File: src/rtl/mem_pkg.sv
// Shared types and the default peripheral address map for the data-side MMIO interconnect.
package mem_pkg;

    typedef enum logic [1:0] {SLV_RAM, SLV_ROM, SLV_GPIO, SLV_UART} slv_idx_t;

    typedef enum logic [1:0] {IDLE, WAIT, RESP} mmio_state_t;

    // Element [i] belongs to channel slv_idx_t'(i); the concatenation lists the highest index first.
    localparam logic [3:0][31:0] SLV_BASE_DEF = {
        32'h1001_0300,  // UART
        32'h1001_0200,  // GPIO
        32'h0040_0000,  // ROM
        32'h1001_0000   // RAM
    };

    localparam logic [3:0][31:0] SLV_MASK_DEF = {
        32'hFFFF_FF00,
        32'hFFFF_FF00,
        32'hFFC0_0000,
        32'hFFFF_FE00
    };

endpackage

File: src/rtl/mmio_addr_decoder.sv
// Combinational base/mask address decode: any-hit flag, lowest-index winner and in-window offset.
module mmio_addr_decoder #(
    parameter int NUM_SLV = 4,
    parameter int ADDR_W  = 32,
    parameter int SEL_W   = 2,
    parameter logic [NUM_SLV-1:0][ADDR_W-1:0] SLV_BASE = '0,
    parameter logic [NUM_SLV-1:0][ADDR_W-1:0] SLV_MASK = '0
) (
    input  logic [ADDR_W-1:0] addr_i,
    output logic              hit_o,
    output logic [SEL_W-1:0]  sel_o,
    output logic [ADDR_W-1:0] offset_o
);

    logic [NUM_SLV-1:0] hit_vec;

    always_comb begin
        hit_vec = '0;
        sel_o   = '0;
        for (int i = 0; i < NUM_SLV; i++)
            hit_vec[i] = ((addr_i ^ SLV_BASE[i]) & SLV_MASK[i]) == '0;
        // Scan from the top so the lowest matching channel overrides any higher one.
        for (int i = NUM_SLV - 1; i >= 0; i--)
            if (hit_vec[i]) sel_o = SEL_W'(i);
        hit_o    = |hit_vec;
        offset_o = addr_i & ~SLV_MASK[sel_o];
    end

endmodule

File: src/rtl/mmio_interconnect.sv
// Single-outstanding MMIO interconnect: decodes the core data port onto NUM_SLV slave channels,
// waits for the selected slave (with optional timeout) and returns one registered response.
module mmio_interconnect
    import mem_pkg::*;
#(
    parameter int NUM_SLV     = 4,
    parameter int ADDR_W      = 32,
    parameter int DATA_W      = 32,
    parameter int TIMEOUT_CYC = 16,
    parameter logic [NUM_SLV-1:0][ADDR_W-1:0] SLV_BASE = mem_pkg::SLV_BASE_DEF,
    parameter logic [NUM_SLV-1:0][ADDR_W-1:0] SLV_MASK = mem_pkg::SLV_MASK_DEF
) (
    input  logic                      clk,
    input  logic                      rst_n,
    input  logic                      m_req_i,
    input  logic                      m_we_i,
    input  logic [ADDR_W-1:0]         m_addr_i,
    input  logic [DATA_W-1:0]         m_wdata_i,
    input  logic [DATA_W/8-1:0]       m_be_i,
    output logic [DATA_W-1:0]         m_rdata_o,
    output logic                      m_ready_o,
    output logic                      m_err_o,
    output logic [NUM_SLV-1:0]        s_req_o,
    output logic                      s_we_o,
    output logic [ADDR_W-1:0]         s_addr_o,
    output logic [DATA_W-1:0]         s_wdata_o,
    output logic [DATA_W/8-1:0]       s_be_o,
    input  logic [NUM_SLV*DATA_W-1:0] s_rdata_i,
    input  logic [NUM_SLV-1:0]        s_ready_i
);

    localparam int BE_W  = DATA_W / 8;
    localparam int SEL_W = (NUM_SLV > 1) ? $clog2(NUM_SLV) : 1;
    localparam int CNT_W = (TIMEOUT_CYC > 0) ? $clog2(TIMEOUT_CYC + 1) : 1;

    mmio_state_t        state_q;
    logic [SEL_W-1:0]   sel_q;
    logic [CNT_W-1:0]   cnt_q;
    logic [NUM_SLV-1:0] s_req_q;
    logic               s_we_q;
    logic [ADDR_W-1:0]  s_addr_q;
    logic [DATA_W-1:0]  s_wdata_q;
    logic [BE_W-1:0]    s_be_q;
    logic [DATA_W-1:0]  m_rdata_q;
    logic               m_ready_q;
    logic               m_err_q;

    logic               dec_hit;
    logic [SEL_W-1:0]   dec_sel;
    logic [ADDR_W-1:0]  dec_off;

    mmio_addr_decoder #(
        .NUM_SLV (NUM_SLV),
        .ADDR_W  (ADDR_W),
        .SEL_W   (SEL_W),
        .SLV_BASE(SLV_BASE),
        .SLV_MASK(SLV_MASK)
    ) u_dec (
        .addr_i  (m_addr_i),
        .hit_o   (dec_hit),
        .sel_o   (dec_sel),
        .offset_o(dec_off)
    );

    logic              sel_ready;
    logic [DATA_W-1:0] sel_rdata;
    logic              timeout_hit;

    assign sel_ready   = s_ready_i[sel_q];
    assign sel_rdata   = s_rdata_i[32'(sel_q) * DATA_W +: DATA_W];
    assign timeout_hit = (TIMEOUT_CYC > 0) && (cnt_q == CNT_W'(TIMEOUT_CYC - 1));

    always_ff @(posedge clk or negedge rst_n) begin
        if (!rst_n) begin
            state_q   <= IDLE;
            sel_q     <= '0;
            cnt_q     <= '0;
            s_req_q   <= '0;
            s_we_q    <= 1'b0;
            s_addr_q  <= '0;
            s_wdata_q <= '0;
            s_be_q    <= '0;
            m_rdata_q <= '0;
            m_ready_q <= 1'b0;
            m_err_q   <= 1'b0;
        end else begin
            case (state_q)
                IDLE: begin
                    if (m_req_i) begin
                        if (dec_hit) begin
                            sel_q     <= dec_sel;
                            s_req_q   <= NUM_SLV'(1) << dec_sel;
                            s_we_q    <= m_we_i;
                            s_addr_q  <= dec_off;
                            s_wdata_q <= m_wdata_i;
                            s_be_q    <= m_be_i;
                            cnt_q     <= '0;
                            state_q   <= WAIT;
                        end else begin
                            m_err_q   <= 1'b1;
                            m_rdata_q <= '0;
                            m_ready_q <= 1'b1;
                            state_q   <= RESP;
                        end
                    end
                end
                WAIT: begin
                    // Ready is checked first so a response on the expiry cycle is not an error.
                    if (sel_ready) begin
                        s_req_q   <= '0;
                        m_rdata_q <= s_we_q ? '0 : sel_rdata;
                        m_err_q   <= 1'b0;
                        m_ready_q <= 1'b1;
                        state_q   <= RESP;
                    end else if (timeout_hit) begin
                        s_req_q   <= '0;
                        m_rdata_q <= '0;
                        m_err_q   <= 1'b1;
                        m_ready_q <= 1'b1;
                        state_q   <= RESP;
                    end else if (cnt_q != '1) begin
                        cnt_q <= cnt_q + 1'b1;
                    end
                end
                RESP: begin
                    m_ready_q <= 1'b0;
                    cnt_q     <= '0;
                    state_q   <= IDLE;
                end
                default: state_q <= IDLE;
            endcase
        end
    end

    assign m_rdata_o = m_rdata_q;
    assign m_ready_o = m_ready_q;
    assign m_err_o   = m_err_q;
    assign s_req_o   = s_req_q;
    assign s_we_o    = s_we_q;
    assign s_addr_o  = s_addr_q;
    assign s_wdata_o = s_wdata_q;
    assign s_be_o    = s_be_q;

endmodule

File: config.mk
export PLATFORM = asap7
export DESIGN_NAME = mmio_interconnect
export DESIGN_NICKNAME = d
export VERILOG_FILES = /design/src/rtl/mem_pkg.sv /design/src/rtl/mmio_addr_decoder.sv /design/src/rtl/mmio_interconnect.sv
export SDC_FILE = /design/constraint.sdc
export NUM_CORES = 1
export LEC_CHECK = 0
export BUFFER_PORTS_ARGS = -buffer_cell BUFx4_ASAP7_75t_R
export CORE_UTILIZATION = 50
export CORNER = BC
export DETAILED_ROUTE_END_ITERATION = 8
export PLACE_DENSITY = 0.82
export SETUP_SLACK_MARGIN = 50.0
export SYNTH_ARGS = -nofsm -noshare
export SYNTH_HDL_FRONTEND = slang
export SYNTH_HIERARCHICAL = 1
export SYNTH_MINIMUM_KEEP_SIZE = 0
export SYNTH_SLANG_ARGS = --single-unit
export TNS_END_PERCENT = 1
File: constraint.sdc
# times in ps, capacitances in fF
create_clock -name clk -period 250 [get_ports clk]
set_clock_uncertainty 10 [all_clocks]
set_input_delay 12.5 -clock clk [delete_from_list [all_inputs] [get_ports clk]]
set_output_delay 12.5 -clock clk [all_outputs]
set_load 5 [all_outputs]
Yosys cells after proc, flatten, opt, wreduce, memory -nomap -nowiden:

Cells that the tools add are included.

* flip-flop bits (word level): 116
* input port bits: 204
* word-level logic and storage cells: 84

* add/sub/neg operators: 1
* order comparisons: 2
* equality and inequality tests: 11
* shift-type cells: 2
* mux-type cells: 37
* bitwise gates (word level): 6
* reductions and logical operators: 14

Operator list (number)
* $mux 32: 6
* $logic_not 32->1: 4
* $shiftx 128x8->32: 1
* $bmux 32 s2: 1
* $pmux 32 s2: 1
* $and 32x32->32: 1
* $not 32->32: 1
* $mux 5: 5
* $mux 2: 8
* $mux 4: 4
* $pmux 5 s3: 1
* $ne 2x2->1 const B: 6
* $reduce_and 4->1: 3
* $pmux 4 s2: 1
* $lt 2x3->1 const B: 2
* $mux 1: 6
* $reduce_and 6->1: 1
* $add 5x1->5 const B: 1
* $eq 5x4->1 const B: 1
* $ne 5x5->1 const B: 1
* $not 4->4: 1
* $pmux 2 s2: 1
* $reduce_or 4->1: 1
* $shl 1x2->4 const A: 1
* 14 further kinds: 14

Depth between registers and ports, before layout:

Gate-level depths: netlist of the first run.

* word-level depth: 10
* mapped depth: 10

Cells and area by module:

Netlist of the first run, hierarchy kept.

By module, submodules not included
* mmio_interconnect: times used 1, cells each 695, area an instance 91.212 µm², seq. area each 43.973 µm²
* mmio_addr_decoder: times used 1, cells each 51, area an instance 5.030 µm², seq. area each 0.000 µm²

Worst setup path after synthesis of the first run:

No wires, ideal clock.

* kind: input-to-reg
* from: in m_addr_i[19]
* to: reg s_req_q[2], in the netlist s_req_o[2]
* arrival time: 212.8 ps
* required time: 224.5 ps
* setup slack: 11.7 ps
* cell stages on the path: 10
* buffers on the path: 2
* path through: OR4x1 -> OR5x1 -> NOR2x1 -> AO21x2 -> AND2x2 -> AND3x1 -> BUFx2 -> BUFx2 -> NAND2x1 -> OAI22x1

RTL lines
* start: declaration: line mmio_interconnect.sv:17 `input logic [ADDR_W-1:0] m_addr_i,`
* $logic_not 32->1: line mmio_addr_decoder.sv:21 `hit_vec[i] = ((addr_i ^ SLV_BASE[i]) & SLV_MASK[i]) == '0;`
* $reduce_or 4->1 *: line mmio_addr_decoder.sv:25 `hit_o = |hit_vec;`
* named net dec_hit: line mmio_interconnect.sv:48 `logic dec_hit;`
* $ne 2x2->1 (no line) *
* $reduce_and 4->1 (no line) *
* end signal: assignment: line mmio_interconnect.sv:92 `s_req_q <= NUM_SLV'(1) << dec_sel;`
* end: declaration: line mmio_interconnect.sv:39 `logic [NUM_SLV-1:0] s_req_q;`

The timed path passes the listed nets; every way through them passes the cells marked *. The select of a mux whose other input is x is not followed.
A chain may end at the register's enable or synchronous reset.

Final worst setup path of the first run:

* from: reg sel_q[0]
* to: reg m_rdata_q[25], in the netlist m_rdata_o[25]

* word-level cells in the longest chain between the ends: 4

RTL lines
* start: declaration: line mmio_interconnect.sv:37 `logic [SEL_W-1:0] sel_q;`
* start signal: assignment: line mmio_interconnect.sv:91 `sel_q <= dec_sel;`
* $shiftx 128x8->32 / $bmux 1 s2 (equally long branches): line mmio_interconnect.sv:70, mmio_interconnect.sv:69
* $mux 32 / $mux 1 (equally long branches): line mmio_interconnect.sv:111, mmio_interconnect.sv:69
* $mux 32 / $ne 3x3->1 (equally long branches)
* $pmux 32 s2 / $reduce_and 4->1 (equally long branches)
* end signal: assignment: line mmio_interconnect.sv:111 `m_rdata_q <= s_we_q ? '0 : sel_rdata;`
* end: declaration: line mmio_interconnect.sv:44 `logic [DATA_W-1:0] m_rdata_q;`

Several ways; a longest one is shown, not always the timed one. The select of a mux whose other input is x is not followed.

==> impl_metrics.yaml, run 1 <==
synthesis:
  synth_seq_cells: 116
  synth_warnings: 33
  syn_area_per_cell_um2: 0.129
  synth_cell_type_count: 33
  syn_area_um2: 96.2
  postSynthCellCount: 746
  yosysSeqAreaShare_pct: 45.7
placement:
  dp_slack_ps: 5.85
  dp_hpwl_um: 2010
  gp_congestion: 0.579
  io_buffers: 310
cts:
  cts_tree: "done"
  cts_inserted_buffers: 17
  cts_sinks: 116
  cts_max_path_buffers: 2
  insertion_delay_ps: 61
  clkTransAtPathRegs_ps: 11
  cts_htree_levels: 4
  root_buffer: "BUFx4"
sta:
  fin_ws_ps: 41.9
  setup_tns_ps: 0
  min_period_ps: 208
  tightest_slew_ps: 206
  slew_violations: 0
  finalHoldViolCount: 0
  rsz0062_at_grt: "yes"
  period_share_pct: 83.2
  max_freq_ghz: 4.81
  setup-violations-final: 0
  relSlewSlack_pct: 35.5
critical_path:
  reg2reg_depth: 7
  cp_max_fo: 37
  r2r_end: "m_rdata_o[25]$_DFFE_PN0P_"
  arrival_ps: 251
  cp.required_ps: 293
  cp-end-kind: "register"
  r2r_slack_ps: 42
  startpoint_type: "register"
  criticalPathCategory: "reg -> reg"
  r2r_start: "sel_q[0]$_DFFE_PN0P_"
global_routing:
  first_global_vias: 9479
  grtUsageTotal_pct: 15.1
  grt_max_degree: 55
  grt_first_pass_wirelength_um: 4760
  grt-ovfl-total: 0
finish:
  nFillCells: 717
  finish.utilization_pct: 85.4
  drive_above_1_share_pct: 59.5
  area_delta_synth_final_pct: 68.9
  antenna_cells: 0
  nets: 1674
  regArea_um2: 44.0
  multi_input_area_um2: 41.8
routing:
  viasPerCell: 6.30
  first_iter_violations: 204
  antenna_left: 0
  vias: 9982
  routed_wl_um: 3190
  drc: 0
  first_pass_iters: 4
  wl_per_cell_um: 2.02
worst_hold_path:
  hold_path_end: "s_req_o[2]$_DFFE_PN0P_"
  hold_depth: 5
  min_from: "m_addr_i[8]"
  hp-class: "in -> reg"
floorplanning:
  num_rows: 51
  num_io_pins: 311
  fp.dieArea_um2: 252
  die_w_um: 15.9
  coreArea_um2: 190
  start_util_pct: 50.6
  die_y_um: 15.9
run:
  max_cap_violations: 0
power_and_ir_drop:
  powerDensity_mw_per_mm2: 10100
  ir_drop_v: 0.00473
  cellLeakagePower_nw: 104
outcome:
  status: "finished clean"
where the power goes:
part	switching (mW)	total [mW]	internal [mW]	leakage [nW]
clock	0.300	0.867	0.567	5.03
combinational	0.128	0.361	0.233	87.6
sequential	0.00283	0.407	0.404	11.7
synth_stat cells:
master	n	share of area, %
TIELOx1	1	0.045
OAI22x1	5	0.76
DFFASRHQNx1	116	46
OA22x2	1	0.15
AND3x1	4	0.36
BUFx6f	4	0.61
TIEHIx1	1	0.045
OA21x2	4	0.42
NOR3x2	1	0.30
OR3x1	3	0.27
BUFx3	9	0.82
NAND2x1	4	0.36
OA31x2	1	0.23
OR5x1	1	0.12
AND2x4	10	1.5
OAI21x1	4	0.48
AO21x1	173	16
AO32x1	32	3.9
INVx4	1	0.091
NOR2x1	4	0.36
NAND2x2	1	0.15
INVx2	1	0.061
INVx1	122	5.5
OR4x1	6	0.64
OR2x6	1	0.18
AND3x4	1	0.21
BUFx2	51	3.9
AOI21x1	1	0.12
AND4x1	2	0.21
OA211x2	4	0.48
BUFx12f	1	0.27
AND2x2	175	16
AO21x2	1	0.11
how the worst max path moves through the flow:
stage                    startpoint                   endpoint  slack [ps]
2_1_floorplan          m_addr_i[19]       sel_q[0]$_DFFE_PN0P_          33
3_3_place_gp           m_addr_i[19]  s_wdata_o[16]$_DFFE_PN0P_           8
3_5_place_dp           m_addr_i[19]  s_wdata_o[15]$_DFFE_PN0P_           6
4_1_cts        sel_q[0]$_DFFE_PN0P_  m_rdata_o[30]$_DFFE_PN0P_          48
5_1_grt        sel_q[0]$_DFFE_PN0P_   m_rdata_o[9]$_DFFE_PN0P_          38
6_report       sel_q[0]$_DFFE_PN0P_  m_rdata_o[25]$_DFFE_PN0P_          42
state kept, by name, summed over array words and instances (netlist names), 2 cells and up:
register and flops:
s_req_o 4, s_wdata_o 32, state_q 2, s_be_o 4, sel_q 2, cnt_q 5
m_rdata_o 32, s_addr_o 32
cells by family (layout without fill, tap and decap cells):
family | count (synthesis) | in the layout | share of synthesized area, %
flops | 116 | 116 | 45.7
simple gates | 213 | 215 | 20.6
other cells | 2 | 126 | 0.0909
compound gates | 226 | 226 | 22.4
buf+inv | 189 | 799 | 11.3
what timing repair did:
action | 4_1_cts | 5_1_grt
gates resized for setup | 5 | 2
setup endpoints to repair | 32 | 71
gates cloned | 2 | 0
pin swaps | 4 | 1
hold endpoints to repair | 187 | 35
hold buffers | 260 | 39
setup buffers | 9 | 0
layout by cell type, fill, tap and decap left out, types with 4 or more instances in the layout:
master,Yosys,final
BUFx12,0,5
OA211x2,4,4
BUFx10,0,16
OAI22x1,5,5
OA21x2,4,4
AO21x1,173,173
DFFASRHQNx1,116,116
AND2x2,175,173
AO32x1,32,32
BUFx3,9,20
INVx1,122,121
NOR2x1,4,4
OAI21x1,4,4
TIELOx1,1,10
BUFx4,0,311
BUFx2,51,301
AND2x4,10,12
BUFx6f,4,12
NAND2x2,1,4
TIEHIx1,1,116
OR4x1,6,6
stage by stage:
stage	cell area (um2)	hold slack, ps	total power [mW]	std cells
after floorplan	103	-14.4	0.537	870
after global placement	134	22.4	0.678	1243
after detailed placement	134	19.8	0.679	1243
after CTS	160	-5.76	1.61	1545
after global routing	163	1.52	1.67	1584
final	163	1.56	1.64	1584
critical path: stages (launching register included):
cell and delay (ps):
DFFASRHQNx1 45, BUFx3 17, BUFx4f 23, AND2x2 27
AO21x1 16, AND2x2 14, AO21x1 15, AO32x1 22
area by class of cell:
cell class / count / area share [%]
multi-input cells: 441 / 25.7
tie cells: 126 / 3.39
well taps: 102 / 1.83
clock inverters: 5 / 0.251
repair buffers: 644 / 35.2
clock buffers: 26 / 3.09
flip-flops and latches: 116 / 27.1
inverters: 124 / 3.40
layer usage:
layer	track usage, %	wire (um)
M2	30.9	920
M5	5.63	211
M6	0	0
M3	30.3	1540
M4	7.43	520
M7	0	0
Power figures use the tool's default switching activity.
==> run 2, diff against run 1 <==
- ABC_AREA: default -> 1
- CORE_UTILIZATION: 50 -> 52
- PLACE_DENSITY: 0.82 -> 0.83
- clock period: 250 -> 200 ps (I/O delays scaled with it)
==> impl_metrics.yaml, run 2 <==
worst_hold_path:
  hp-class: "in -> reg"
  min_from: "m_wdata_i[9]"
synthesis:
  synth_top_cell_area_share_pct: 39.0
  synth_simple_gate_area_share_pct: 25.5
  synth_warnings: 33
  synth_compound_area_share_pct: 24.5
  ys_top_cells_by_area: "DFFASRHQNx1, OAI21x1, NOR2x1"
  ys.flop_type: "DFFASRHQNx1"
  netlist_top_cells_count: "OAI21x1, NOR2x1, INVx1"
  yosysSeqAreaShare_pct: 39.0
  synth_fa_ha_area_share_pct: 0
  synth_seq_cells: 116
  synth_comb_area_leader: "simple AND/OR/NAND/NOR gates"
  synth_top_cell_by_area: "DFFASRHQNx1"
  syn_area_per_cell_um2: 0.132
  syn_area_um2: 113
  async_flop_share_pct: 100
  postSynthCellCount: 854
  post-synth-top-count-cell: "OAI21x1"
  synth_cell_type_count: 27
  synthXorXnorAreaFrac_pct: 0.142
placement:
  placed_area_um2: 153
  dp_hpwl_um: 2210
  dp_slack_ps: -0.0301
  io_buffers: 310
  gp_congestion: 0.549
routing:
  vias: 13800
  m3WireLength_um: 2790
  wl_m2_um: 1300
  viasPerCell: 6.97
  first_pass_iters: 4
  routed_wl_um: 5400
  first_iter_violations: 327
  drc: 0
  wl_per_cell_um: 2.73
  wl_m4_um: 799
  antenna_left: 0
sta:
  setup-violations-final: 66
  max_freq_ghz: 4.63
  slew_violations: 0
  fin_ws_ps: -16.2
  period_share_pct: 108
  tightest_slew_ps: 156
  finalHoldViolCount: 0
  rsz0062_at_grt: "yes"
  relSlewSlack_pct: 51.2
  min_period_ps: 216
floorplanning:
  coreArea_um2: 214
  num_io_pins: 311
  die_w_um: 16.7
  start_util_pct: 52.7
  fp.dieArea_um2: 280
  die_y_um: 16.7
  num_rows: 54
global_routing:
  grt_max_degree: 41
  grt_first_pass_wirelength_um: 5510
  first_global_vias: 10668
  grtUsageTotal_pct: 15.4
  grt-ovfl-total: 0
power_and_ir_drop:
  cellLeakagePower_nw: 137
  powerDensity_mw_per_mm2: 13100
  ir_drop_v: 0.0109
cts:
  cts_inserted_buffers: 17
  cts_htree_levels: 4
  cts_sinks: 116
  insertion_delay_ps: 64
  root_buffer: "BUFx4"
  clkTransAtPathRegs_ps: 13
  cts_tree: "done"
  cts_max_path_buffers: 2
critical_path:
  crit_buf_inv: 3
  cpPeakStageDelay_ps: 46
  startpoint_type: "register"
  cp-end-kind: "register"
  path_delay_family: "buffers and inverters"
  crit_chain: "BUFx6f > INVx4 > BUFx6f > OAI21x1 > OAI21x1 > NAND3x1 > NAND2x2"
  crit_start: "sel_q[0]$_DFFE_PN0P_"
  r2r_slack_ps: -16
  criticalPathCategory: "reg -> reg"
  r2r_start: "sel_q[0]$_DFFE_PN0P_"
  arrival_ps: 255
  cp_slowest_cell: "DFFASRHQNx1"
  cp.required_ps: 239
  cp_max_fo: 40
run:
  max_cap_violations: 0
outcome:
  status: "finished with violations"
  violations: "negative setup slack"
finish:
  finish.utilization_pct: 95.6
  nets: 2063
  final_common_cell: "BUFx2"
  finish.instance_area_um2: 205
  drive_above_1_share_pct: 60.3
  mostFrequentLayoutCells: "BUFx2, BUFx4, OAI21x1"
  antenna_cells: 0
  area_delta_synth_final_pct: 81.5
[run 2: changes by cell type in the layout (fill, tap and decap cells not counted), moves of 38 or more]
| cell | delta |
|---|---|
| AND2x2 | -167 |
| AO21x1 | -93 |
| BUFx2 | +275 |
| NAND3x1 | +38 |
| NOR2x1 | +65 |
| NOR2x2 | +68 |
| OAI21x1 | +133 |
[run 2: kinds of logic (layout without fill, tap and decap cells)]
logic type             Yosys count  in the layout
AO/OA/AOI/OAI                  261            261
AND/OR/NAND/NOR                268            268
other                            2            126
buffers and inverters          206           1099
flip-flops                     116            116
XOR/XNOR                         1              1
[run 2: layout make-up]
type,instances,area (um2)
Fill cell,364,9.45
Timing Repair Buffer,935,80.5
Tie cell,126,5.51
Tap cell,108,3.15
Multi-Input combinational cell,530,60.2
Inverter,133,6.02
Clock buffer,19,3.83
Sequential cell,116,44.0
Clock inverter,12,1.55
[run 2: repair_timing]
action,CTS,global route
cloned,0,1
pin swaps,26,21
hold buffers,282,294
resized for setup,70,0
setup buffers,0,1
endpoints found under the hold margin,217,81
setup endpoints to repair,222,222
[run 2: where the power goes]
part | internal (mW) | total (mW) | switching, mW
logic | 0.461 | 0.926 | 0.465
clock network | 0.581 | 1.05 | 0.466
registers | 0.689 | 0.714 | 0.0257
[run 2: path summary, 6_finish.rpt]
path	to	cells past startpoint
max	m_rdata_o[3]$_DFFE_PN0P_	7
min	s_wdata_o[9]$_DFFE_PN0P_	6
max reg2reg	m_rdata_o[3]$_DFFE_PN0P_	7
min reg2reg	s_req_o[2]$_DFFE_PN0P_	1
max in group asynchronous	m_rdata_o[22]$_DFFE_PN0P_	5
min in group asynchronous	m_rdata_o[20]$_DFFE_PN0P_	5
[run 2: layer usage]
metal	GRT usage, %	part of all wire [%]	vias up
M2	30.6	24	7013
M6	0	0.019	0
M1	-	-	4581
M7	0	0	-
M3	33.8	52	1774
M5	6.10	9.5	4
M4	4.66	15	428
[run 2: per-stage QoR]
stage               setup TNS (ps)  hold slack [ps]  cells  power (mW)
finish                        -346            0.886   1979        2.69
CTS                          -3.91            -27.9   1683        2.47
detailed placement         -0.0301             13.9   1370        1.34
global placement                 0             15.2   1370        1.34
floorplan                        0            -16.9    978        1.09
global route                  -426             1.01   1979        2.72
[run 2: worst register-to-register path: cells and delay by family (launching register included)]
family / cells / stage delay, ps
buffers and inverters: 3 / 53
AO/OA/AOI/OAI: 2 / 63
flip-flops: 1 / 46
AND/OR/NAND/NOR: 2 / 29
==> run 3, diff against run 2 <==
- ABC_AREA: 1 -> 0
- CORE_UTILIZATION: 52 -> 50
- PLACE_DENSITY: 0.83 -> 0.82
==> impl_metrics.yaml, run 3 (synthesis gave the netlist of run 1 again) <==
placement:
  dp_hpwl_um: 2050
  gp_congestion: 0.585
  io_buffers: 310
  dp_slack_ps: -36.7
  place_inst: 1277
cts:
  root_buffer: "BUFx4"
  cts_max_path_buffers: 2
  insertion_delay_ps: 62
  clkTransAtPathRegs_ps: 12
  cts_sinks: 116
  cts_inserted_buffers: 17
  cts_tree: "done"
  cts_htree_levels: 4
routing:
  vias: 10379
  drc: 0
  antenna_left: 0
  first_pass_iters: 4
  viasPerCell: 6.47
  wl_per_cell_um: 2.19
  routed_wl_um: 3510
  first_iter_violations: 249
critical_path:
  cp.required_ps: 235
  cp-end-kind: "register"
  startpoint_type: "register"
  criticalPathCategory: "reg -> reg"
  cp_max_fo: 6
  crit_start: "sel_q[1]$_DFFE_PN0P_"
  r2r_slack_ps: -6
  arrival_ps: 241
  r2r_start: "sel_q[1]$_DFFE_PN0P_"
floorplanning:
  die_w_um: 15.9
  die_y_um: 15.9
  fp.dieArea_um2: 252
  coreArea_um2: 190
  num_io_pins: 311
  num_rows: 51
  start_util_pct: 50.6
power_and_ir_drop:
  ir_drop_v: 0.00557
  total_power_mw: 1.97
  cellLeakagePower_nw: 114
  powerDensity_mw_per_mm2: 11700
sta:
  relSlewSlack_pct: 45.9
  whs_ps: 2.57
  slew_violations: 0
  rsz0062_at_grt: "yes"
  max_freq_ghz: 4.85
  fin_ws_ps: -6.39
  setup-violations-final: 34
  tightest_slew_ps: 173
  period_share_pct: 103
  finalHoldViolCount: 0
  min_period_ps: 206
finish:
  nFillCells: 592
  nets: 1693
  area_delta_synth_final_pct: 74.9
  multi_input_area_um2: 41.7
  antenna_cells: 0
  final_common_cell: "BUFx2"
  stdcell_count: 1604
  finish.utilization_pct: 88.4
  mostFrequentLayoutCells: "BUFx2, BUFx4, AND2x2"
  regArea_um2: 44.0
  drive_above_1_share_pct: 63.6
run:
  max_cap_violations: 0
outcome:
  status: "finished with violations"
  violations: "negative setup slack"
global_routing:
  grt-ovfl-total: 0
  grt_first_pass_wirelength_um: 4870
  grtUsageTotal_pct: 15.4
  first_global_vias: 9725
  grt_max_degree: 48
worst_hold_path:
  min_from: "s_rdata_i[64]"
  hp-class: "in -> reg"
==> run 3: changes by cell type in the layout (fill, tap and decap cells not counted), sizes merged, moves of 6 or more <==
cell / before / now
OA21: 35 / 4
OAI21: 137 / 4
NAND2: 65 / 5
AND2: 6 / 185
AO21: 80 / 174
OR4: 0 / 6
AND4: 13 / 2
NOR2: 137 / 4
AO32: 0 / 32
NAND3: 38 / 0
BUF: 954 / 682
AOI21: 9 / 1
==> run 3: layout make-up <==
cell class                 count  area share, %
clock buffer                  18           2.11
multi-input combinational    440           24.8
sequential                   116           26.1
tap                          102           1.77
tie                          126           3.27
timing repair buffer         664           37.5
inverter                     124           3.75
clock inverter                14          0.736
==> run 3: path summary, 6_finish.rpt <==
kind	to	cells after the start
worst min-delay path	m_rdata_o[0]$_DFFE_PN0P_	6
worst max register to register	m_rdata_o[27]$_DFFE_PN0P_	5
max in group asynchronous	s_addr_o[8]$_DFFE_PN0P_	6
min in group asynchronous	s_addr_o[11]$_DFFE_PN0P_	6
worst max-delay path	m_rdata_o[27]$_DFFE_PN0P_	5
worst min register to register	s_req_o[0]$_DFFE_PN0P_	1
==> run 3: what timing repair did <==
item / CTS / global route
cloned: 2 / 2
gates resized for setup: 9 / 206
hold endpoints to repair: 196 / 26
setup buffers: 1 / 1
endpoints found under the setup margin: 223 / 223
pin swaps: 13 / 10
hold buffers: 263 / 26
==> run 3: worst max-delay path, stage by stage, from the launching register on <==
cell,delay [ps]
DFFASRHQNx1,56
OA211x2,43
OR2x6,23
NOR3x2,17
BUFx6f,18
AO32x1,18
==> run 3: through the flow <==
| step | area (um2) | setup TNS [ps] |
|---|---|---|
| 2_1_floorplan | 103 | -972 |
| 3_3_place_gp | 137 | -2792 |
| 3_5_place_dp | 137 | -3007 |
| 4_1_cts | 162 | -60.4 |
| 5_1_grt | 168 | -321 |
| 6_report | 168 | -146 |
==> run 3: layer usage <==
layer  up-vias  routed length [um]  track usage, %
M1        3748                   -               -
M2        5340                 982            31.5
M3        1061                1740            32.2
M4         228                 561            6.54
M5           2                 220            5.35
M6           0                   0               0
M7           -                   0               0
==> run 3: power breakdown <==
group / internal (mW) / switching (mW) / total, mW
Clock: 0.538 / 0.431 / 0.969
Combinational: 0.318 / 0.172 / 0.490
Sequential: 0.504 / 0.00572 / 0.510
Total: 1.36 / 0.609 / 1.97
